<file path="src/rtl/fifo_rd_packer_if.sv">
// rtl/fifo_rd_packer_if.sv - packed output beat stream interface
//
// Carries the packed output beat from fifo_rd_packer to its consumer.
//   m_valid : beat valid (master -> slave)
//   m_ready : consumer ready (slave -> master)
//   m_data  : FIFO_WIDTH*PACK packed beat, word 0 at the LSBs
//   m_keep  : PACK per-word valid mask
interface fifo_rd_packer_if #(
  parameter int FIFO_WIDTH = 16,
  parameter int PACK       = 2
);
  logic                       m_valid;
  logic                       m_ready;
  logic [FIFO_WIDTH*PACK-1:0] m_data;
  logic [PACK-1:0]            m_keep;

  modport master (output m_valid, m_data, m_keep, input m_ready);
  modport slave  (input m_valid, m_data, m_keep, output m_ready);
endinterface

</file>
<file path="src/rtl/fifo_rd_packer.sv">
// rtl/fifo_rd_packer.sv - drains a 1-cycle-latency FIFO read port and packs PACK words per beat
//
// Optional feature macro: ADAPTER_FLUSH_EN (adds the flush port for partial beats).
//
// Ports:
//   clk, rst_n      : clock, asynchronous active-low reset (shared with the FIFO)
//   fifo_empty      : FIFO empty flag
//   fifo_data_out   : FIFO read data, valid the cycle after an accepted read
//   fifo_rd_en      : combinational read request to the FIFO
//   m               : packed beat stream (m_valid/m_ready/m_data/m_keep)
//   beat_cnt        : count of accepted beats, wraps at 2^CNT_W
//   flush           : partial-beat flush request (ADAPTER_FLUSH_EN only)
module fifo_rd_packer #(
  parameter int FIFO_WIDTH = 16,
  parameter int PACK       = 2,
  parameter int CNT_W      = 4
) (
  input  logic                  clk,
  input  logic                  rst_n,
  input  logic                  fifo_empty,
  input  logic [FIFO_WIDTH-1:0] fifo_data_out,
  output logic                  fifo_rd_en,
  fifo_rd_packer_if.master      m,
  output logic [CNT_W-1:0]      beat_cnt
`ifdef ADAPTER_FLUSH_EN
  ,
  input  logic                  flush
`endif
);

  localparam int FILL_W = $clog2(PACK + 1);
  localparam logic [FILL_W-1:0] FILL_FULL = FILL_W'(PACK);
  localparam logic [FILL_W-1:0] FILL_LAST = FILL_W'(PACK - 1);

  typedef enum logic { OBUF_EMPTY = 1'b0, OBUF_FULL = 1'b1 } obuf_state_t;

  obuf_state_t                state_q, state_d;
  logic [FILL_W-1:0]          fill_cnt, fill_d;
  logic                       inflight;
  logic [FIFO_WIDTH*PACK-1:0] asm_q;
  logic [FIFO_WIDTH*PACK-1:0] obuf_data;
  logic [PACK-1:0]            obuf_keep;

  logic                       capture, accept, obuf_free;
  logic                       full_xfer, flush_xfer, transfer;
  logic                       asm_wr;
  logic [FILL_W-1:0]          asm_slot;
  logic [FIFO_WIDTH*PACK-1:0] xfer_data;
  logic [PACK-1:0]            xfer_keep;

  assign m.m_valid = (state_q == OBUF_FULL);
  assign m.m_data  = obuf_data;
  assign m.m_keep  = obuf_keep;

  always_comb begin
    capture    = inflight;
    accept     = (state_q == OBUF_FULL) && m.m_ready;
    obuf_free  = (state_q == OBUF_EMPTY) || m.m_ready;

    // The assembly counts as full either when it already holds PACK words or
    // when the word landing this cycle completes it; the latter lets the last
    // word bypass straight into obuf so the read latency stays hidden.
    full_xfer  = (fill_cnt == FILL_FULL) || (capture && (fill_cnt == FILL_LAST));

`ifdef ADAPTER_FLUSH_EN
    flush_xfer = flush && (fill_cnt != '0) && !inflight && obuf_free;
`else
    flush_xfer = 1'b0;
`endif

    transfer   = (full_xfer && obuf_free) || flush_xfer;

    fifo_rd_en = rst_n && !fifo_empty && !flush_xfer &&
                 (((int'(fill_cnt) + int'(inflight)) < PACK) || transfer);

    // Beat image: stored words below fill_cnt, the landing word at fill_cnt,
    // zeros elsewhere so a flushed partial beat carries no stale data.
    xfer_data = '0;
    xfer_keep = '0;
    for (int i = 0; i < PACK; i++) begin
      if (i < int'(fill_cnt)) begin
        xfer_data[i*FIFO_WIDTH +: FIFO_WIDTH] = asm_q[i*FIFO_WIDTH +: FIFO_WIDTH];
        xfer_keep[i] = 1'b1;
      end else if (capture && (i == int'(fill_cnt))) begin
        xfer_data[i*FIFO_WIDTH +: FIFO_WIDTH] = fifo_data_out;
        xfer_keep[i] = 1'b1;
      end
    end

    // A captured word is stored unless it bypassed into obuf; when a full
    // assembly leaves while a word lands, that word starts the next beat.
    asm_wr   = capture && (!transfer || (fill_cnt == FILL_FULL));
    asm_slot = transfer ? '0 : fill_cnt;

    fill_d = fill_cnt;
    if (transfer) begin
      fill_d = (capture && (fill_cnt == FILL_FULL)) ? FILL_W'(1) : '0;
    end else if (capture) begin
      fill_d = fill_cnt + FILL_W'(1);
    end

    state_d = state_q;
    case (state_q)
      OBUF_EMPTY: if (transfer) state_d = OBUF_FULL;
      OBUF_FULL:  if (accept && !transfer) state_d = OBUF_EMPTY;
      default:    state_d = OBUF_EMPTY;
    endcase
  end

  always_ff @(posedge clk or negedge rst_n) begin
    if (!rst_n) begin
      state_q   <= OBUF_EMPTY;
      fill_cnt  <= '0;
      inflight  <= 1'b0;
      asm_q     <= '0;
      obuf_data <= '0;
      obuf_keep <= '0;
      beat_cnt  <= '0;
    end else begin
      state_q  <= state_d;
      fill_cnt <= fill_d;
      inflight <= fifo_rd_en;
      if (accept) begin
        beat_cnt <= beat_cnt + CNT_W'(1);
      end
      if (transfer) begin
        obuf_data <= xfer_data;
        obuf_keep <= xfer_keep;
      end
      for (int i = 0; i < PACK; i++) begin
        if (asm_wr && (i == int'(asm_slot))) begin
          asm_q[i*FIFO_WIDTH +: FIFO_WIDTH] <= fifo_data_out;
        end
      end
    end
  end

endmodule

</file>
<file path="src/flat_wrapper.sv">
// flat-port wrapper written by rule: the top's interface ports become plain ports
module fifo_rd_packer_flat 
#(
  parameter int FIFO_WIDTH = 16,
  parameter int PACK       = 2,
  parameter int CNT_W      = 4
)
  (clk, rst_n, fifo_empty, fifo_data_out, fifo_rd_en, beat_cnt, m_m_valid, m_m_data, m_m_keep, m_m_ready);
  fifo_rd_packer_if #(.FIFO_WIDTH(FIFO_WIDTH), .PACK(PACK)) m_i ();
  input  logic clk;
  input  logic rst_n;
  input  logic fifo_empty;
  input  logic [FIFO_WIDTH-1:0] fifo_data_out;
  output logic fifo_rd_en;
  output logic [CNT_W-1:0] beat_cnt;
  output wire logic [$bits(m_i.m_valid)-1:0] m_m_valid;
  output wire logic [$bits(m_i.m_data)-1:0] m_m_data;
  output wire logic [$bits(m_i.m_keep)-1:0] m_m_keep;
  input wire logic [$bits(m_i.m_ready)-1:0] m_m_ready;
  assign m_m_valid = m_i.m_valid;
  assign m_m_data = m_i.m_data;
  assign m_m_keep = m_i.m_keep;
  assign m_i.m_ready = m_m_ready;
  fifo_rd_packer #(.FIFO_WIDTH(FIFO_WIDTH), .PACK(PACK), .CNT_W(CNT_W)) u_core (.clk(clk), .rst_n(rst_n), .fifo_empty(fifo_empty), .fifo_data_out(fifo_data_out), .fifo_rd_en(fifo_rd_en), .m(m_i), .beat_cnt(beat_cnt));
endmodule
</file>
<file path="config.mk">
export PLATFORM = asap7
export DESIGN_NAME = fifo_rd_packer_flat
export DESIGN_NICKNAME = d
export VERILOG_FILES = /design/src/rtl/fifo_rd_packer_if.sv /design/src/rtl/fifo_rd_packer.sv /design/src/flat_wrapper.sv
export SDC_FILE = /design/constraint.sdc
export NUM_CORES = 1
export LEC_CHECK = 0
export BUFFER_PORTS_ARGS = -buffer_cell BUFx2_ASAP7_75t_R
export CAP_MARGIN = 10
export CORE_MARGIN = 1
export CORE_UTILIZATION = 60
export CORNER = BC
export CTS_CLUSTER_SIZE = 10
export DETAILED_ROUTE_END_ITERATION = 7
export PLACE_DENSITY = 0.84
export SYNTH_ARGS = -nofsm -noshare
export SYNTH_HDL_FRONTEND = slang
export SYNTH_SLANG_ARGS = --single-unit
</file>
<file path="constraint.sdc">
# times in ps, capacitances in fF
create_clock -name clk -period 465 [get_ports clk]
set_input_delay 46.5 -clock clk [delete_from_list [all_inputs] [get_ports clk]]
set_output_delay 46.5 -clock clk [all_outputs]
set_load 1 [all_outputs]
</file>
-- After elaboration in Yosys (flattened, before gate mapping)
Cells that the tools add are included.
- bits in registers: 74
- input bits: 20
- output and inout bits: 40
- word-level logic and storage cells: 55
- $add $sub $neg: 3
- magnitude comparators: 3
- eq/ne operators: 4
- mux-type cells: 15
- bitwise operators: 1
- reductions and logical operators: 21
- operator list (cell ; count):
    16-bit 2-to-1 mux ; 4
    32-bit by 3-bit less-than comparator with 1-bit output, second input constant ; 1
    1-bit logical AND ; 12
    1-bit 2-to-1 mux ; 7
    2-bit 2-to-1 mux ; 3
    4-bit by 1-bit adder with 4-bit output, second input constant ; 1
    2-bit equality test, first input constant ; 2
    2-bit logical NOT ; 2
    1-bit logical OR ; 4
    1-bit by 2-bit less-than comparator with 1-bit output, first input constant ; 2
    2-bit by 1-bit adder with 3-bit output ; 1
    2-bit by 1-bit adder with 2-bit output, second input constant ; 1
    2-bit by 1-bit equality test with 1-bit output, second input constant ; 1
    2-bit equality test, second input constant ; 1
    1-bit logical NOT ; 2
    1-bit case mux with 2 select lines ; 1
    2-bit nonzero test ; 1
    1-bit inverter ; 1

-- Longest topological paths before layout
- depth in word-level cells: 8
- depth in mapped cells: 6
- mapped depth without buffers: 3

-- Worst setup path before layout
OpenSTA, ideal clock, no wires.
- path kind: input -> output
- start: in m_m_ready
- end: out fifo_rd_en
- data arrival time: 153.8 ps
- data required time: 418.5 ps
- slack: 264.7 ps
- stages on the path: 6
- buffers on the path: 3
- cell sequence: BUFx3 OA22x2 BUFx4f NAND2x2 BUFx4f AOI211x1
- cells in the longest elaborated chain, start to end: 4
- RTL lines (what ; line ; text):
    from (decl) ; flat_wrapper.sv:19 ; input wire logic [$bits(m_i.m_ready)-1:0] m_m_ready;
    1-bit logical OR ; fifo_rd_packer.sv:58 ; obuf_free = (state_q == OBUF_EMPTY) || m.m_ready;
    1-bit logical AND ; fifo_rd_packer.sv:71 ; transfer = (full_xfer && obuf_free) || flush_xfer;
    1-bit logical OR ; fifo_rd_packer.sv:74 ; (((int'(fill_cnt) + int'(inflight)) < PACK) || transfer);
    1-bit logical AND ; fifo_rd_packer.sv:73 ; fifo_rd_en = rst_n && !fifo_empty && !flush_xfer &&
    to (decl) ; flat_wrapper.sv:14 ; output logic fifo_rd_en;
Every way passes these cells.

-- Worst setup path after layout
- start: reg u_core.fill_cnt[0]
- end: out fifo_rd_en
- cells in the longest elaborated chain, start to end: 6
- elaborated cells on any way between the ends: 9
- those cells by class: 1 x add/sub; 1 x order compare; 2 x eq/ne; 5 x reduce/logical
- RTL lines (what ; line ; text):
    from (decl) ; fifo_rd_packer.sv:38 ; logic [FILL_W-1:0] fill_cnt, fill_d;
    from (signal assigned) ; fifo_rd_packer.sv:121 ; fill_cnt <= fill_d;
    parallel branches: the longest is 4 deep, another holds 32-bit by 3-bit less-than comparator with 1-bit output ; - ;
    1-bit logical OR * ; fifo_rd_packer.sv:74 ;
    1-bit logical AND * ; fifo_rd_packer.sv:73 ;
Mark *: on every way between the ends.

==> metrics.md <==
| Metric | Value |
|---|---|
| CTS Buf Count | 9 |
| Max VDD drop | 0.00505 V |
| Dpl hpwl | 705 um |
| Initial Utilization | 62.6% |
| TNS Setup | 0 ps |
| Seq. cell area | 28.1 um^2 |
| Synth Register Bits | 74 |
| Vias in the first global route | 3542 |
| Total placed cells including tap cells | 573 |
| I/O pins | 60 |
| Number of routed nets with antenna violations | 0 |
| Multi-input logic area | 23.3 um^2 |
| CTS Hold Buffers Added | 0 |
| Final min period | 334 ps |
| Yosys top cell by area | DFFASRHQNx1 |
| Synth area leaders | DFFASRHQNx1 49%, AO21x1 10%, OA31x2 6.1%, AND4x1 5.9%, INVx1 5.6% |
| PortBufs | 59 |
| CTS tree | built |
| Pre-Repair DR Iteration Count | 6 |
| Leak pwr | 27.8 nW |
| Final setup margin | 131 ps |
| Fin nets | 534 |
| FILL cells | 479 |
| Clock Path Buffers | 2 |
| CTS H-tree lvls | 3 |
| Pwr Density | 18300 nW/um^2 |
| Average size of a mapped cell | 0.144 um^2 |
| Num Clock Sinks | 74 |
| Final Hold Fails | 0 |
| RSZ-0062 raised after global routing | no |
| Root buffer cell | BUFx2 |
| Setup crit start kind | register |
| # DRC | 0 |
| Register area share after synthesis | 48.8% |
| DRT Wirelength | 1050 um |
| Max-slew headroom | 39.2% |
| F_max | 2990 MHz |
| Post-synth cell types | 27 |
| GPL Wtd Cong | 0.529 |
| Post-Place Setup Slack | 179 ps |
| Mapped Area | 57.5 um^2 |
| Share of layout cells above drive strength 1 | 26.6% |
| Status | finished clean |
| Max_cap viols | 0 |
| Routed vias | 3945 |
| Req. time, crit path | 419 ps |
| R2R setup slack | 168 ps |
| Vias per std cell | 6.70 |
| Hold WS | 3.60 ps |
| FFs w/ async S/R, synth | 100% |
| Hold-critical path depth | 2 |
| Clock skew | 3.84 ps |
| # Post-CTS Setup Buffers | 0 |
| CP Capture Type | output port |
| Worst Path Arrival | 288 ps |
| First-pass GRT wire length | 1690 um |
| Synth Flop Type | DFFASRHQNx1 |
| Reg-to-Reg End | u_core.m.m_data[12] |
| PostCTS Resize Cnt | 0 |
| Post-synth top area share | 48.8% |
| Worst Hold Class | in -> reg |
| Setup-failing EPs final | 0 |
| Diodes inserted | 0 |
| Critical Setup Path Class | reg -> out |
| Reg2Reg Depth | 4 |
| Final critical-path share of the clock period | 71.9% |
| Later-pin clock latency in the skew report | 47 ps |
| Reg2reg start | u_core.fill_cnt[0] |
| Syn Inst Count | 400 |
| Min-delay src | fifo_empty |
| Initial drt markers | 72 |
| GRT overflow | 0 |
| Core Box Area | 91.9 um^2 |
| Yosys warnings | 1 |
| Final Non-Filler Cells | 589 |
| Largest net degree at the start of global routing | 76 |
| Gr usage total | 9.48% |
| Area delta synth->final | 15.2% |
| Rows | 35 |
| Die height | 11.8 um |
| Die X | 11.8 um |
| End of the worst hold path | u_core.capture |
| CP max FO | 25 |
| Die ar. | 139 um^2 |
| CTS clk-pin slew, worst paths | 25 ps |
| Fin. max-slew vios | 0 |
| Slew @ Worst Pin | 195 ps |
| Wire per inst | 1.78 um |
| Finished Core Util | 72.2% |
[layout make-up]
type                            count  share of cell area [%]
Sequential cell                    74                    42.3
Clock buffer                       13                    2.13
Tap cell                           70                    3.08
Multi-Input combinational cell    217                    35.2
Inverter                           75                    4.99
Clock inverter                      3                   0.352
Tie cell                           74                    4.88
Timing Repair Buffer               63                    7.02
[per-layer routing]
layer  share of wire [%]  wire length (um)  global-route usage [%]
M7                     0                 0                       0
M6                     0                 0                       0
M5                   2.8                29                    2.65
M4                    13               141                    3.08
M3                    50               526                    19.5
M2                    34               354                    21.3
[Yosys cell counts (2+ instances only)]
cell	number
OA31x2	16
BUFx3	6
DFFASRHQNx1	74
OR3x1	3
XNOR2x2	3
AO21x1	67
AND4x1	33
NOR2x1	18
INVx1	74
AND2x2	19
BUFx4f	3
AO22x1	16
OA21x2	16
BUFx2	22
BUFx6f	2
AND3x1	17
[where the power goes]
group	switching, W	internal (W)	leakage (nW)
logic	0.000293	0.000307	18.0
registers	0.0000638	0.000390	8.51
clock network	0.0000847	0.0000729	1.24
total	0.000441	0.000771	27.8
[cells by family (layout without fill, tap and decap cells)]
kind of cell    count (synthesis)  after routing  synth area share [%]
xor+xnor                        4              4                  1.12
flops                          74             74                  48.8
compound gates                119            119                  23.8
buf+inv                       108            154                  10.6
other cells                     1             74                0.0760
simple gates                   94             94                  15.7
[state kept, by name, indices dropped and copies added (netlist names)]
signal and cells:
u_core.asm_q 32, u_core.m.m_valid 1, u_core.m.m_data 32, u_core.capture 1
u_core.beat_cnt 4, u_core.fill_cnt 2, u_core.m.m_keep 2
[worst max-delay path by stage]
stage / start / to / slack, ps / cells after the start
finish: u_core.fill_cnt[0] / fifo_rd_en / 131 / 3
global route: u_core.fill_cnt[0] / fifo_rd_en / 116 / 3
global placement: u_core.fill_cnt[0] / u_core.m.m_data[9] / 185 / 4
CTS: u_core.fill_cnt[0] / fifo_rd_en / 131 / 3
floorplan: m_m_ready / fifo_rd_en / 265 / 6
detailed placement: u_core.fill_cnt[0] / u_core.m.m_data[9] / 179 / 4
[per-stage QoR]
step                instance area [um^2]  total power [W]
floorplan                           60.7         0.000968
global placement                    64.6          0.00105
detailed placement                  64.6          0.00106
CTS                                 66.3          0.00121
global route                        66.3          0.00125
finish                              66.3          0.00121
[placed cells by master (no fill, tap or decap)]
cell type    count
BUFx3            4
OR3x1            3
INVx4            1
AOI211x1         1
AO221x1          1
NOR2x1          18
AND2x2          19
XNOR2x2          3
TIEHIx1         74
OA22x2           1
BUFx2           68
XOR2x2           1
AND5x1           1
AO22x1          16
AND3x1          17
AND4x1          33
INVx3            3
AO21x1          67
BUFx12           1
INVx1           74
BUFx8            3
NAND3x2          1
OA31x2          16
NAND2x2          1
OR5x1            1
OAI21x1          1
DFFASRHQNx1     74
OA21x2          16
[worst max-delay path, cell delays in order, from the launching register on]
cell and delay [ps]:
DFFASRHQNx1 102, OAI21x1 84, AOI211x1 30, BUFx2 22
(Power assumes the default switching activity.)
